==> src/rtl/api_ext_port_master.sv <==
// ---------------------------------------------------------------------------
// api_ext_port_master
//
// Upstream driver for the api_extension I/O port. A single-cycle host access
// (host_cs / host_we / host_address / host_write_data) is turned into the
// port's multi-cycle command/status handshake. The result is returned to the
// host as a one-cycle host_ready pulse with host_error and host_read_data.
// A hung endpoint is aborted after TIMEOUT_CYCLES. The command is held IDLE
// for RELEASE_CYCLES after every access before the next request is taken.
//
// Parameters
//   TIMEOUT_CYCLES  cycles from command issue to forced abort (4..65535)
//   RELEASE_CYCLES  cycles command stays IDLE after completion (2..7)
//
// Ports
//   clk              system clock
//   reset_n          synchronous active-low reset
//   host_cs          request strobe, only looked at in IDLE
//   host_we          1 = write, 0 = read
//   host_address     target address, [31:24] selects the module
//   host_write_data  write data
//   host_read_data   read result, held from host_ready until next accept
//   host_ready       one-cycle completion pulse
//   host_error       error flag, only non-zero together with host_ready
//   host_busy        high from acceptance until the FSM is back in IDLE
//   command          port command: 0 IDLE, 1 READ, 3 WRITE
//   status           port status: 0 BUSY, 1 READY, 3 ERROR (2 = undefined)
//   address          port address, stable while command is non-IDLE
//   write_data       port write data, stable while command is non-IDLE
//   read_data        port read data
//   debug_state      current FSM state (0 IDLE, 1 ISSUE, 2 WAIT, 3 RELEASE)
//
// Handshake: a request is taken on a rising edge where host_cs = 1 and the
// FSM is in IDLE (host_busy = 0); requests while busy are dropped, never
// queued. Exactly one host_ready pulse follows every accepted request unless
// reset intervenes. On the port side the command is issued, the endpoint
// acknowledges by reporting BUSY, and completion is the first non-BUSY
// status after that.
// ---------------------------------------------------------------------------
module api_ext_port_master #(
  parameter logic [15:0] TIMEOUT_CYCLES = 16'd1024,
  parameter logic [2:0]  RELEASE_CYCLES = 3'd3
) (
  input  logic        clk,
  input  logic        reset_n,
  input  logic        host_cs,
  input  logic        host_we,
  input  logic [31:0] host_address,
  input  logic [31:0] host_write_data,
  output logic [31:0] host_read_data,
  output logic        host_ready,
  output logic        host_error,
  output logic        host_busy,
  output logic [1:0]  command,
  input  logic [1:0]  status,
  output logic [31:0] address,
  output logic [31:0] write_data,
  input  logic [31:0] read_data,
  output logic [1:0]  debug_state
);

  localparam logic [1:0] CMD_IDLE  = 2'd0;
  localparam logic [1:0] CMD_READ  = 2'd1;
  localparam logic [1:0] CMD_WRITE = 2'd3;

  localparam logic [1:0] ST_BUSY   = 2'd0;
  localparam logic [1:0] ST_READY  = 2'd1;

  typedef enum logic [1:0] {
    S_IDLE    = 2'd0,
    S_ISSUE   = 2'd1,
    S_WAIT    = 2'd2,
    S_RELEASE = 2'd3
  } state_t;

  state_t state_q;
  state_t state_d;

  // Registered port status; every decision is taken on this copy.
  logic [1:0]  status_r;

  logic [15:0] timeout_ctr;
  logic [15:0] timeout_ctr_d;
  logic [2:0]  release_ctr;
  logic [2:0]  release_ctr_d;
  logic        we_r;
  logic        we_d;
  logic        err_flag;
  logic        err_flag_d;

  logic [1:0]  command_d;
  logic [31:0] address_d;
  logic [31:0] write_data_d;
  logic [31:0] host_read_data_d;
  logic        host_ready_d;
  logic        host_error_d;
  logic        host_busy_d;

  logic        timeout_hit;
  logic        release_done;
  logic        port_done;
  logic [15:0] timeout_inc;

  assign timeout_hit  = (timeout_ctr == (TIMEOUT_CYCLES - 16'd1));
  assign release_done = (release_ctr == (RELEASE_CYCLES - 3'd1));
  assign port_done    = (status_r != ST_BUSY);
  // Saturating increment so a very long stall can never wrap back to zero.
  assign timeout_inc  = (timeout_ctr == 16'hffff) ? timeout_ctr
                                                  : timeout_ctr + 16'd1;

  assign debug_state = state_q;

  // -------------------------------------------------------------------------
  // State register
  // -------------------------------------------------------------------------
  always_ff @(posedge clk) begin
    if (!reset_n) begin
      state_q <= S_IDLE;
    end else begin
      state_q <= state_d;
    end
  end

  // -------------------------------------------------------------------------
  // Next-state logic
  // -------------------------------------------------------------------------
  always_comb begin
    state_d = state_q;
    case (state_q)
      S_IDLE: begin
        if (host_cs) state_d = S_ISSUE;
      end
      S_ISSUE: begin
        // READY right after issue is the endpoint's idle status, not a
        // completion; only BUSY proves the command was taken.
        if (timeout_hit)                 state_d = S_RELEASE;
        else if (status_r == ST_BUSY)    state_d = S_WAIT;
      end
      S_WAIT: begin
        if (timeout_hit || port_done)    state_d = S_RELEASE;
      end
      S_RELEASE: begin
        if (release_done)                state_d = S_IDLE;
      end
      default: state_d = S_IDLE;
    endcase
  end

  // -------------------------------------------------------------------------
  // Output / datapath next values (all registered below)
  // -------------------------------------------------------------------------
  always_comb begin
    command_d        = command;
    address_d        = address;
    write_data_d     = write_data;
    host_read_data_d = host_read_data;
    host_ready_d     = 1'b0;
    host_error_d     = 1'b0;
    host_busy_d      = host_busy;
    we_d             = we_r;
    err_flag_d       = err_flag;
    timeout_ctr_d    = timeout_ctr;
    release_ctr_d    = release_ctr;

    case (state_q)
      S_IDLE: begin
        if (host_cs) begin
          address_d     = host_address;
          write_data_d  = host_write_data;
          we_d          = host_we;
          command_d     = host_we ? CMD_WRITE : CMD_READ;
          host_busy_d   = 1'b1;
          err_flag_d    = 1'b0;
          timeout_ctr_d = 16'd0;
        end
      end

      S_ISSUE, S_WAIT: begin
        timeout_ctr_d = timeout_inc;
        if (timeout_hit) begin
          // Abort wins over a completion seen in the same cycle.
          command_d        = CMD_IDLE;
          err_flag_d       = 1'b1;
          host_read_data_d = 32'd0;
          release_ctr_d    = 3'd0;
        end else if ((state_q == S_WAIT) && port_done) begin
          host_read_data_d = we_r ? 32'd0 : read_data;
          // ERROR (3) and the undefined code (2) both have bit 1 set.
          err_flag_d       = status_r[1];
          command_d        = CMD_IDLE;
          release_ctr_d    = 3'd0;
        end
      end

      S_RELEASE: begin
        release_ctr_d = release_ctr + 3'd1;
        if (release_done) begin
          host_ready_d = 1'b1;
          host_error_d = err_flag;
          host_busy_d  = 1'b0;
        end
      end

      default: begin
        command_d = CMD_IDLE;
      end
    endcase
  end

  // -------------------------------------------------------------------------
  // Datapath / output registers
  // -------------------------------------------------------------------------
  always_ff @(posedge clk) begin
    if (!reset_n) begin
      status_r       <= ST_READY;
      timeout_ctr    <= 16'd0;
      release_ctr    <= 3'd0;
      we_r           <= 1'b0;
      err_flag       <= 1'b0;
      command        <= CMD_IDLE;
      address        <= 32'd0;
      write_data     <= 32'd0;
      host_read_data <= 32'd0;
      host_ready     <= 1'b0;
      host_error     <= 1'b0;
      host_busy      <= 1'b0;
    end else begin
      status_r       <= status;
      timeout_ctr    <= timeout_ctr_d;
      release_ctr    <= release_ctr_d;
      we_r           <= we_d;
      err_flag       <= err_flag_d;
      command        <= command_d;
      address        <= address_d;
      write_data     <= write_data_d;
      host_read_data <= host_read_data_d;
      host_ready     <= host_ready_d;
      host_error     <= host_error_d;
      host_busy      <= host_busy_d;
    end
  end

endmodule

==> config.mk <==
export PLATFORM = asap7
export DESIGN_NAME = api_ext_port_master
export DESIGN_NICKNAME = d
export VERILOG_FILES = /design/src/rtl/api_ext_port_master.sv
export SDC_FILE = /design/constraint.sdc
export NUM_CORES = 1
export LEC_CHECK = 0
export BUFFER_PORTS_ARGS = -buffer_cell BUFx4_ASAP7_75t_R
export CORE_MARGIN = 1.2
export CORE_UTILIZATION = 41
export CORNER = BC
export CTS_BUF_LIST = BUFx4_ASAP7_75t_R BUFx8_ASAP7_75t_R
export CTS_CLUSTER_DIAMETER = 8
export DETAILED_ROUTE_END_ITERATION = 7
export GPL_TIMING_DRIVEN = 0
export PLACE_DENSITY = 0.7
export SLEW_MARGIN = 5
export SYNTH_ARGS = -nofsm -noshare
export SYNTH_HDL_FRONTEND = slang
export SYNTH_SLANG_ARGS = --single-unit
==> constraint.sdc <==
# times in ps, capacitances in fF
create_clock -name clk -period 235 [get_ports clk]
set_input_delay 35.25 -clock clk [delete_from_list [all_inputs] [get_ports clk]]
set_output_delay 35.25 -clock clk [all_outputs]
set_load 3 [all_outputs]
## Yosys cells after proc, flatten, opt, wreduce, memory -nomap -nowiden

Index checks and enable logic that the tools add are counted.

| cells by class | value |
|---|---|
| add/sub/neg operators | 2 |
| eq/ne operators | 12 |
| mux-type cells | 28 |
| reduce and logical (&&, ||, !) cells | 19 |

Operators by type and width:

| kind | count |
|---|---|
| two-way mux 32 bit | 3 |
| two-way mux 16 bit | 2 |
| one-hot mux 16 bit (2 select lines) | 1 |
| two-way mux 2 bit | 9 |
| adder 16 x 1 -> 16 bit (second input constant) | 1 |
| equality test 16 x 10 -> 1 bit (second input constant) | 1 |
| equality test 16 bit (second input constant) | 1 |
| AND reduction 3 bit | 4 |
| nonzero test 2 bit | 5 |
| inequality test 2 bit (second input constant) | 4 |
| one-hot mux 2 bit (4 select lines) | 1 |
| AND reduction 2 bit | 4 |
| two-way mux 1 bit | 6 |
| two-way mux 3 bit | 2 |
| inequality test 3 bit (second input constant) | 2 |
| one-hot mux 3 bit (2 select lines) | 1 |
| equality test 2 bit (second input constant) | 2 |
| logical NOT 2 bit | 2 |
| one-hot mux 1 bit (2 select lines) | 2 |
| one-hot mux 2 bit (2 select lines) | 1 |
| AND reduction 4 bit | 1 |
| adder 3 x 1 -> 3 bit (second input constant) | 1 |
| equality test 3 x 2 -> 1 bit (second input constant) | 1 |
| equality test 2 x 1 -> 1 bit (second input constant) | 1 |
| other kinds (3) | 3 |

| storage, ports and cells | value |
|---|---|
| register bits | 126 |
| input port bits | 102 |
| output and inout bits | 103 |
| word-level logic and storage cells | 74 |

## Logic depth before layout (Yosys ltp)

Gate-level depths: netlist of run 1.

| depth | value |
|---|---|
| depth after elaboration | 5 |
| depth in mapped cells | 8 |

## Worst setup path before layout of run 1

No wires, ideal clock.

| timing | value |
|---|---|
| kind | reg2reg |
| start | register timeout_ctr[0] |
| end | register timeout_ctr[7] |
| library setup time | 15.0 ps |
| arrival | 214.7 ps |
| required time | 220.0 ps |
| slack | 5.2 ps |
| stages on the path, launching flop included | 7 |
| buffers on the path | 0 |
| cells stage by stage | DFFHQNx1 -> OR5x1 -> OR4x1 -> OAI21x1 -> AO21x1 -> XOR2x2 -> AND2x2 |

| between the ends | value |
|---|---|
| longest elaborated chain between the ends | 3 |
| elaborated cells on any way between the ends | 6 |
| classes of those cells | 1 x add/sub; 2 x eq/ne; 2 x mux; 1 x reduce/logical |

RTL lines:

| element | RTL line | source |
|---|---|---|
| start, declared | 82 | `logic [15:0] timeout_ctr;` |
| start signal, assigned | 229 | `timeout_ctr <= timeout_ctr_d;` |
| adder 16 x 1 -> 16 bit / equality test 16 bit (equally long branches) | 109, 108 |  |
| two-way mux 16 bit / inequality test 2 bit (equally long branches) | - |  |
| one-hot mux 16 bit (2 select lines) / AND reduction 3 bit (equally long branches) | - |  |

Several ways; a longest one is shown, not always the timed one. The select of a mux whose other input is x is not followed.
A chain may end at the register's enable or synchronous reset.

## Final worst setup path of run 1

| timing | value |
|---|---|
| start | register timeout_ctr[0] |
| end | register host_read_data[0] |

| between the ends | value |
|---|---|
| longest elaborated chain between the ends | 3 |
| elaborated cells on any way between the ends | 4 |
| classes of those cells | 1 x eq/ne; 1 x mux; 2 x reduce/logical |

RTL lines:

| element | RTL line | source |
|---|---|---|
| equality test 16 x 10 -> 1 bit * | 104 | `assign timeout_hit = (timeout_ctr == (TIMEOUT_CYCLES - 16'd1));` |
| nonzero test 2 bit (no line) | - |  |
| AND reduction 2 bit (no line) | - |  |
| end signal, assigned | 236 | `host_read_data <= host_read_data_d;` |
| end, declared | 50 | `output logic [31:0] host_read_data,` |

Mark *: on every way between the ends. The rest lies on a longest branch, timed or not.

==> run summary, run 1 <==
CTS root buffer: BUFx4
Slew @ Worst Pin: 61.8 ps
Synth Net Count: 674
Starting DRT DRC Count: 145
RD Place Congestion: 0.546
RSZ-0062 raised after global routing: yes
Required @ worst endpoint: 287 ps
most frequent cells in the layout: 204 x BUFx4, 125 x DFFHQNx1, 121 x INVx1, 71 x OA211x2, 70 x BUFx2
CP Capture Type: flop
GRT Overall Usage: 9.29%
worst path arrival time: 286 ps
minimum clock period: 233 ps
commonest non-fill, non-tap cell in the layout: BUFx4
setup violators final: 0
sequential-to-total area share from yosys stat: 48.4%
PortBufs: 203
core footprint: 179 sq um
final-report hold violation count: 0
CTS sink count: 126
cell count after synthesis: 572
Yosys warnings: 1
Synth Cell Area: 75.8 sq um
Power Density: 19000 nW/um^2
CTS buffer count: 17
Clock Pin Slew Worst Setup and Hold Paths: 13 ps
vias per cell: 6.65
Die H: 16.0 microns
routed length per instance: 2.08 microns
fin util: 59.7%
DP HPWL: 1520 microns
Die X: 16.0 microns
die area: 256 sq um
first-pass GRT wire length: 3060 microns
top cell type's share of synthesized area: 48.4%
Vias: 6294
Final ANT Viol Nets: 0
Netlist cell types: 32
synthesized area per cell: 0.133 sq um
Nets: 938
placed cell count: 873
setup slack at placement: -10.6 ps
Initial Util: 42.3%
Fmax: 4280 MHz
Synth area leader: DFFHQNx1
Peak supply drop: 0.00705 V
max_cap viols: 0
Seq cells post-synth: 126
CP startpoint kind: flop
max-slew violations: 0
CTS tree: done
# diodes: 0
Clock H-tree levels: 4
largest net degree at the start of global routing: 17
fraction of layout cells with a size suffix above 1: 54.1%
total power: 2.03 mW
drt pass-1 iters: 3
vias in the first global route: 6188
area grow syn2layout: 41.1%
Clock Path Buffers: 2
Remaining DRCs: 0
Worst Path Max Fanout: 10
outcome: completed
Worst-Skew Late Latency: 59 ps
I/O pins: 205
Clock Skews: 4.71 ps
routed wire length: 1970 microns
fin cells: 947
Std-Cell Rows: 49
leakage power total: 70.5 nW
HP Class: in -> reg
crit path kind: reg -> reg
Max-Slew Margin vs Limit: 80.7%
GRT overflow: 0
Setup WS post-layout: 1.55 ps
top post-synthesis cells by area: DFFHQNx1 48%, OA211x2 11%, OR3x1 8.2%, INVx1 7.0%, AO22x2 5.6%
period utilization: 99.3%
-- path summary, 6_finish.rpt --
kind / startpoint / slack (ps) / to / cells past startpoint
min reg2reg: err_flag / 40 / host_error / 2
max reg2reg: timeout_ctr[0] / 2 / host_read_data[0] / 6
min: host_cs / 4 / debug_state[0] / 3
max: timeout_ctr[0] / 2 / host_read_data[0] / 6
-- metrics by stage --
step | cell area (sq um) | TNS [ps] | hold WS, ps
global route | 107 | -1.72 | 1.47
detailed placement | 99.4 | -302 | 40.8
CTS | 107 | 0 | 1.57
floorplan | 75.8 | 0 | 37.4
global placement | 99.4 | -226 | 40.8
finish | 107 | 0 | 3.70
-- critical path, cell delays in order (launching register included) --
cell and delay, ps:
DFFHQNx2 42, OR5x2 46, OR3x2 32, OR5x1 38, AND3x2 21, BUFx3 20
AO22x2 22
-- per-layer routing --
layer,GRT usage [%],up-vias,wire (microns)
M1,-,2476,-
M2,19.3,3271,749
M3,17.9,407,905
M4,3.48,140,166
M5,4.84,0,147
M6,0,0,0
M7,0,-,0
-- logic make-up after synthesis --
| family | synth area share (%) |
|---|---|
| AOI/OAI and AO/OA | 22.8 |
| and+or+nand+nor | 16.4 |
| DFF | 48.4 |
| buffers and inverters | 11.1 |
| xor gates and xnor gates | 1.29 |
-- Yosys cell counts --
cell      instances
DFFHQNx1        126
INVx1           121
OR3x1            71
BUFx2            35
OR4x1             7
AO21x1           11
NAND2x1           7
AOI21x1           2
AO221x1           2
NOR2x1            5
OR2x2            12
AND3x1           10
AO32x1            5
OAI21x1           9
BUFx3             5
AO22x2           29
AND3x2            1
AND5x1            1
OA21x2            4
OA211x2          71
XNOR2x1           1
AO22x1            4
XOR2x2            2
OR3x2             1
OR5x1             2
AND2x2           11
NAND3x1           1
AND4x1            7
BUFx6f            1
AND2x4            1
XNOR2x2           3
AOI211x1          4
-- registers in the layout (all words and copies together), names as in the netlist --
name	flops
address	32
host_read_data	32
write_data	32
timeout_ctr	16
release_ctr	3
command	2
debug_state	2
status_r	2
err_flag	1
host_busy	1
host_error	1
host_ready	1
we_r	1
-- area by class of cell --
| cell class | instances | area [sq um] |
|---|---|---|
| well taps | 98 | 2.86 |
| fillers | 938 | 72.3 |
| clock inverters | 14 | 1.14 |
| clock buffers | 18 | 3.08 |
| flip-flops and latches | 126 | 36.8 |
| inverters | 121 | 5.29 |
| multi-input cells | 284 | 30.9 |
| plain buffers | 41 | 3.13 |
| repair buffers | 245 | 23.9 |
-- where the power goes --
part           total [mW]  internal (mW)  switching, mW
registers           0.892          0.876         0.0157
clock network       0.718          0.370          0.348
logic               0.422          0.230          0.192
-- timing repair --
action / 4_1_cts / 5_1_grt
endpoints found under the hold margin: 34 / 1
endpoints found under the setup margin: 42 / 38
gates resized for setup: 4 / 2
hold buffers: 34 / 1
pin swaps: 2 / 3
setup buffers: 4 / 3
Note: power is estimated with default switching activity, not from simulation.
==> run 2: changes to the inputs <==
- CORE_MARGIN: 1.2 -> 1
- PLACE_DENSITY: 0.7 -> 0.68
- clock period: 235 -> 230 ps (I/O delays scaled with it)
==> run summary, run 2 (same netlist as run 1, synthesis figures left out) <==
largest registers: address: 32 flops, host_read_data: 32 flops, write_data: 32 flops
GRT overflow: 0 (unchanged)
HP Class: in -> reg
Vias: 6320 (+0.41%)
CTS sink count: 126 (unchanged)
Slew @ Worst Pin: 59.1 ps (-2.71 ps)
Fmax: 4420 MHz (+3.3%)
routed length per instance: 2.01 microns (-3.4%)
Slowest cell on crit path: OR5x1
largest net degree at the start of global routing: 17 (unchanged)
Final ANT Viol Nets: 0 (unchanged)
Required @ worst endpoint: 282 ps (-5 ps)
CP Cell Sequence: OR5x1 > OR3x2 > OA21x2 > OR2x2 > AND3x2 > BUFx3 > AO22x2
Placed Area: 99.5 sq um (about the same)
Remaining DRCs: 0 (unchanged)
Reg2Reg Capture Point: host_read_data[0]
worst r2r src: timeout_ctr[4]
# diodes: 0 (unchanged)
CP startpoint kind: flop
fraction of layout cells with a size suffix above 1: 53.9% (-0.13 points)
area grow syn2layout: 41.4%
Die H: 15.6 microns (-2.5%)
setup violators final: 0 (unchanged)
most frequent cells in the layout: 205 x BUFx4, 126 x DFFHQNx1, 121 x INVx1, 71 x BUFx2, 71 x OA211x2
CP max stage delay: 43 ps (-3 ps)
first-pass GRT wire length: 3010 microns (-1.7%)
outcome: completed
commonest non-fill, non-tap cell in the layout: BUFx4
Std-Cell Rows: 50 (+2.0%)
Max-Slew Margin vs Limit: 81.5% (+0.85 points)
CTS tree: done
WHS Path Cells: 3 (unchanged)
die area: 243 sq um (-4.9%)
Worst-Skew Late Latency: 58 ps (about the same)
Hold EP: status_r[1]
GRT Overall Usage: 9.55% (+0.26 points)
routed wire length: 1910 microns (-3.0%)
crit path kind: reg -> reg
Clock H-tree levels: 4 (unchanged)
CTS buffer count: 17 (unchanged)
period utilization: 98.3% (-1.0 points)
RSZ-0062 raised after global routing: yes
fin util: 58.6% (-1.1 points)
drt pass-1 iters: 4 (+1)
Clock Path Buffers: 2 (unchanged)
Starting DRT DRC Count: 128 (-12%)
worst path arrival time: 278 ps (-8 ps)
Setup WS post-layout: 3.91 ps (+2.36 ps)
Nets: 941 (+0.32%)
CP Buf/Inv Count: 1 (unchanged)
core footprint: 183 sq um (+2.0%)
setup slack at placement: -16.2 ps (-5.59 ps)
critical path depth in cells: 7 (+1)
placed cell count: 875 (+0.23%)
DP HPWL: 1450 microns (-4.8%)
fin cells: 951 (+0.42%)
hold_sp: status[1]
PortBufs: 203 (unchanged)
R2R cell count: 7 (+1)
Peak supply drop: 0.00577 V (-18%)
Initial Util: 41.5% (-0.85 points)
vias per cell: 6.65 (about the same)
max_cap viols: 0 (unchanged)
CP top delay family: simple AND/OR/NAND/NOR gates
Clock Skews: 4.18 ps (-0.530 ps)
Power Density: 19300 nW/um^2 (+1.6%)
Die X: 15.6 microns (-2.5%)
Clock Pin Slew Worst Setup and Hold Paths: 12 ps (about the same)
vias in the first global route: 6075 (-1.8%)
max-slew violations: 0 (unchanged)
reg-to-reg slack, setup: 4 ps (+2 ps)
leakage power total: 70.7 nW (+0.32%)
CTS root buffer: BUFx4
minimum clock period: 226 ps (-7.36 ps)
CP Capture Type: flop
I/O pins: 205 (unchanged)
Critical path origin: timeout_ctr[4]
RD Place Congestion: 0.576 (+5.5%)
fin area: 107 sq um (+0.19%)
Worst Path Max Fanout: 10 (unchanged)
Fin Hold WS: 5.90 ps (+2.19 ps)
final-report hold violation count: 0 (unchanged)
[run 2: cell types whose count changed in the layout (fill, tap and decap cells not counted), sizes merged]
cell	delta
INV	-1
BUF	+3
[run 2: metrics by stage]
| stage | setup TNS (ps) | power, mW |
|---|---|---|
| 2_1_floorplan | 0 | 1.18 |
| 3_3_place_gp | -489 | 1.35 |
| 3_5_place_dp | -566 | 1.35 |
| 4_1_cts | 0 | 2.08 |
| 5_1_grt | -0.844 | 2.12 |
| 6_report | 0 | 2.07 |
[run 2: how the worst max path moves through the flow]
stage                                    end  slack [ps]
after floorplan               timeout_ctr[7]         0.2
after global placement        timeout_ctr[5]         -15
after detailed placement      timeout_ctr[5]         -16
after CTS                 host_read_data[10]         0.1
after global routing       host_read_data[0]        -0.8
final                      host_read_data[0]           4
[run 2: power breakdown]
| group | switching (mW) | total (mW) | internal [mW] |
|---|---|---|---|
| clock network | 0.358 | 0.728 | 0.370 |
| registers | 0.0158 | 0.910 | 0.894 |
| logic | 0.195 | 0.431 | 0.235 |
| total | 0.569 | 2.07 | 1.50 |
[run 2: per-layer routing]
layer  wire [microns]  GRT usage (%)
M6                  0              0
M7                  0              0
M5                103           3.82
M2                748           21.3
M3                865           18.0
M4                191           3.88
[run 2: what timing repair did]
| action | in CTS | in global routing |
|---|---|---|
| hold buffers | 34 | 2 |
| gates resized for setup | 3 | 1 |
| setup endpoints to repair | 45 | 34 |
| hold endpoints to repair | 34 | 2 |
| gates cloned | 0 | 0 |
| pin swaps | 4 | 4 |
| setup buffers | 5 | 4 |
[run 2: cell type report]
| cell class | count | area [sq um] |
|---|---|---|
| Clock inverter | 13 | 1.14 |
| Fill cell | 947 | 75.7 |
| Clock buffer | 18 | 3.00 |
| Inverter | 121 | 5.29 |
| Multi-Input combinational cell | 284 | 30.9 |
| Buffer | 41 | 3.13 |
| Tap cell | 100 | 2.92 |
| Timing Repair Buffer | 248 | 24.1 |
| Sequential cell | 126 | 36.7 |
[run 2: worst reg2reg max path, delay by kind of cell, from the launching register on]
kind	cells	stage delay [ps]
and+or+nand+nor	4	114
AOI/OAI and AO/OA	2	47
DFF	1	38
buffers and inverters	1	22
==> run 3: changes to the inputs <==
- clock period: 230 -> 240 ps (I/O delays scaled with it)
==> run summary, run 3 (same netlist as run 1, synthesis figures left out) <==
Std-Cell Rows: 50 (unchanged)
RSZ-0062 raised after global routing: no
fillers: 945 (-0.21%)
clock share of power: 35.2% (about the same)
fin cells: 943 (-0.84%)
Die H: 15.6 microns (unchanged)
CP Buf/Inv Count: 0 (-1)
Setup WS post-layout: 4.95 ps (+1.04 ps)
largest net degree at the start of global routing: 17 (unchanged)
Clock Pin Slew Worst Setup and Hold Paths: 13 ps (about the same)
Initial Util: 41.5% (unchanged)
CP max stage delay: 44 ps (about the same)
Net Sw Frac: 27.4% (-0.047 points)
Final ANT Viol Nets: 0 (unchanged)
Clock Skews: 3.67 ps (-0.502 ps)
RD Place Congestion: 0.576 (unchanged)
Worst-Skew Late Latency: 57 ps (about the same)
max_cap viols: 0 (unchanged)
worst path arrival time: 283 ps (+5 ps)
CTS sink count: 126 (unchanged)
CP Cell Sequence: OR5x1 > OR4x1 > OAI21x1 > AND2x4 > AO21x1 > AO32x1
register share of total power: 44.1% (about the same)
routed wire length: 1900 microns (-0.37%)
Clock Path Buffers: 2 (unchanged)
setup slack at placement: -6.22 ps (+10.0 ps)
Vias: 6262 (-0.92%)
Max-Slew Margin vs Limit: 80.6% (-0.89 points)
fin area: 106 sq um (-0.83%)
Peak supply drop: 0.00553 V (-4.1%)
Worst Path Max Fanout: 9 (-1)
leakage power total: 69.4 nW (-1.8%)
crit path kind: reg -> reg
fraction of layout cells with a size suffix above 1: 53.1% (-0.79 points)
CTS tree: done
CP startpoint kind: flop
Die X: 15.6 microns (unchanged)
Fin Hold WS: 3.70 ps (-2.19 ps)
most frequent cells in the layout: 205 x BUFx4, 126 x DFFHQNx1, 121 x INVx1, 71 x OA211x2
P_int: 1.44 mW (-4.2%)
outcome: completed
vias in the first global route: 6030 (-0.74%)
Fmax: 4250 MHz (-3.8%)
vias per cell: 6.64 (about the same)
# diodes: 0 (unchanged)
final-report hold violation count: 0 (unchanged)
Required @ worst endpoint: 288 ps (+6 ps)
Switch Pwr: 543 uW (-4.5%)
commonest non-fill, non-tap cell in the layout: BUFx4
CP Capture Type: flop
core footprint: 183 sq um (unchanged)
Placed Area: 99.5 sq um (unchanged)
largest registers: address: 32 flops, host_read_data: 32 flops, write_data: 32 flops
fin util: 58.1% (-0.49 points)
period utilization: 97.9% (-0.36 points)
drt pass-1 iters: 4 (unchanged)
max-slew violations: 0 (unchanged)
Remaining DRCs: 0 (unchanged)
PortBufs: 203 (unchanged)
total power: 1.98 mW (-4.3%)
setup violators final: 0 (unchanged)
placed cell count: 875 (unchanged)
I/O pins: 205 (unchanged)
GRT Overall Usage: 9.52% (-0.034 points)
Slowest cell on crit path: OR5x1
minimum clock period: 235 ps (+8.96 ps)
HP Class: in -> reg
Power Density: 18600 nW/um^2 (-3.5%)
CTS root buffer: BUFx4
Slew @ Worst Pin: 62.0 ps (+2.84 ps)
CTS buffer count: 17 (unchanged)
GRT overflow: 0 (unchanged)
Setup TNS: 0 ps (unchanged)
Starting DRT DRC Count: 137 (+7.0%)
Nets: 933 (-0.85%)
area grow syn2layout: 40.2%
first-pass GRT wire length: 2990 microns (-0.53%)
die area: 243 sq um (unchanged)
Clock H-tree levels: 4 (unchanged)
Combinational Power Share: 20.8% (about the same)
CP top delay family: simple AND/OR/NAND/NOR gates
routed length per instance: 2.02 microns (+0.48%)
DP HPWL: 1450 microns (unchanged)
-- run 3: cell count changes in the layout (fill, tap and decap cells not counted), sizes merged --
cell | previous run | this run
BUF | 307 | 299
-- run 3: worst min-delay path, delay by kind of cell --
kind	cells	cell delay [ps]
buffers and inverters	1	17
AO/OA/AOI/OAI	2	19
-- run 3: power groups by stage --
stage	Combinational, mW	Sequential [mW]	Clock [mW]
2_1_floorplan	0.232	0.897	0
3_5_place_dp	0.395	0.898	0
4_1_cts	0.412	0.873	0.705
3_3_place_gp	0.393	0.898	0
6_report	0.411	0.872	0.696
5_1_grt	0.426	0.874	0.730
-- run 3: metal layers --
layer	vias up	global-route usage [%]	part of all wire, %	routed length (microns)
M7	-	0	0	0
M6	0	0	0	0
M5	0	3.80	5.4	103
M4	128	3.91	9.7	185
M3	377	17.8	45	861
M2	3292	21.3	39	751
M1	2465	-	-	-
-- run 3: final timing paths --
kind / start / end / slack [ps] / depth (start not counted)
worst max-delay path: timeout_ctr[3] / timeout_ctr[5] / 5 / 6
worst min-delay path: host_cs / debug_state[0] / 4 / 3
worst max register to register: timeout_ctr[3] / timeout_ctr[5] / 5 / 6
worst min register to register: err_flag / host_error / 40 / 2
-- run 3: what timing repair did --
item / 4_1_cts / 5_1_grt
hold buffers: 34 / 1
setup buffers: 2 / 0
resized for setup: 0 / 1
pin swaps: 1 / 1
endpoints found under the setup margin: 34 / 18
endpoints found under the hold margin: 34 / 1
-- run 3: final cells by class --
| cell class | count | area [sq um] | area share, % |
|---|---|---|---|
| Buffer | 41 | 3.13 | 2.95 |
| Clock buffer | 18 | 3.00 | 2.82 |
| Clock inverter | 13 | 1.14 | 1.07 |
| Inverter | 121 | 5.29 | 4.98 |
| Multi-Input combinational cell | 284 | 30.7 | 28.9 |
| Sequential cell | 126 | 36.7 | 34.5 |
| Tap cell | 100 | 2.92 | 2.74 |
| Timing Repair Buffer | 240 | 23.4 | 22.0 |
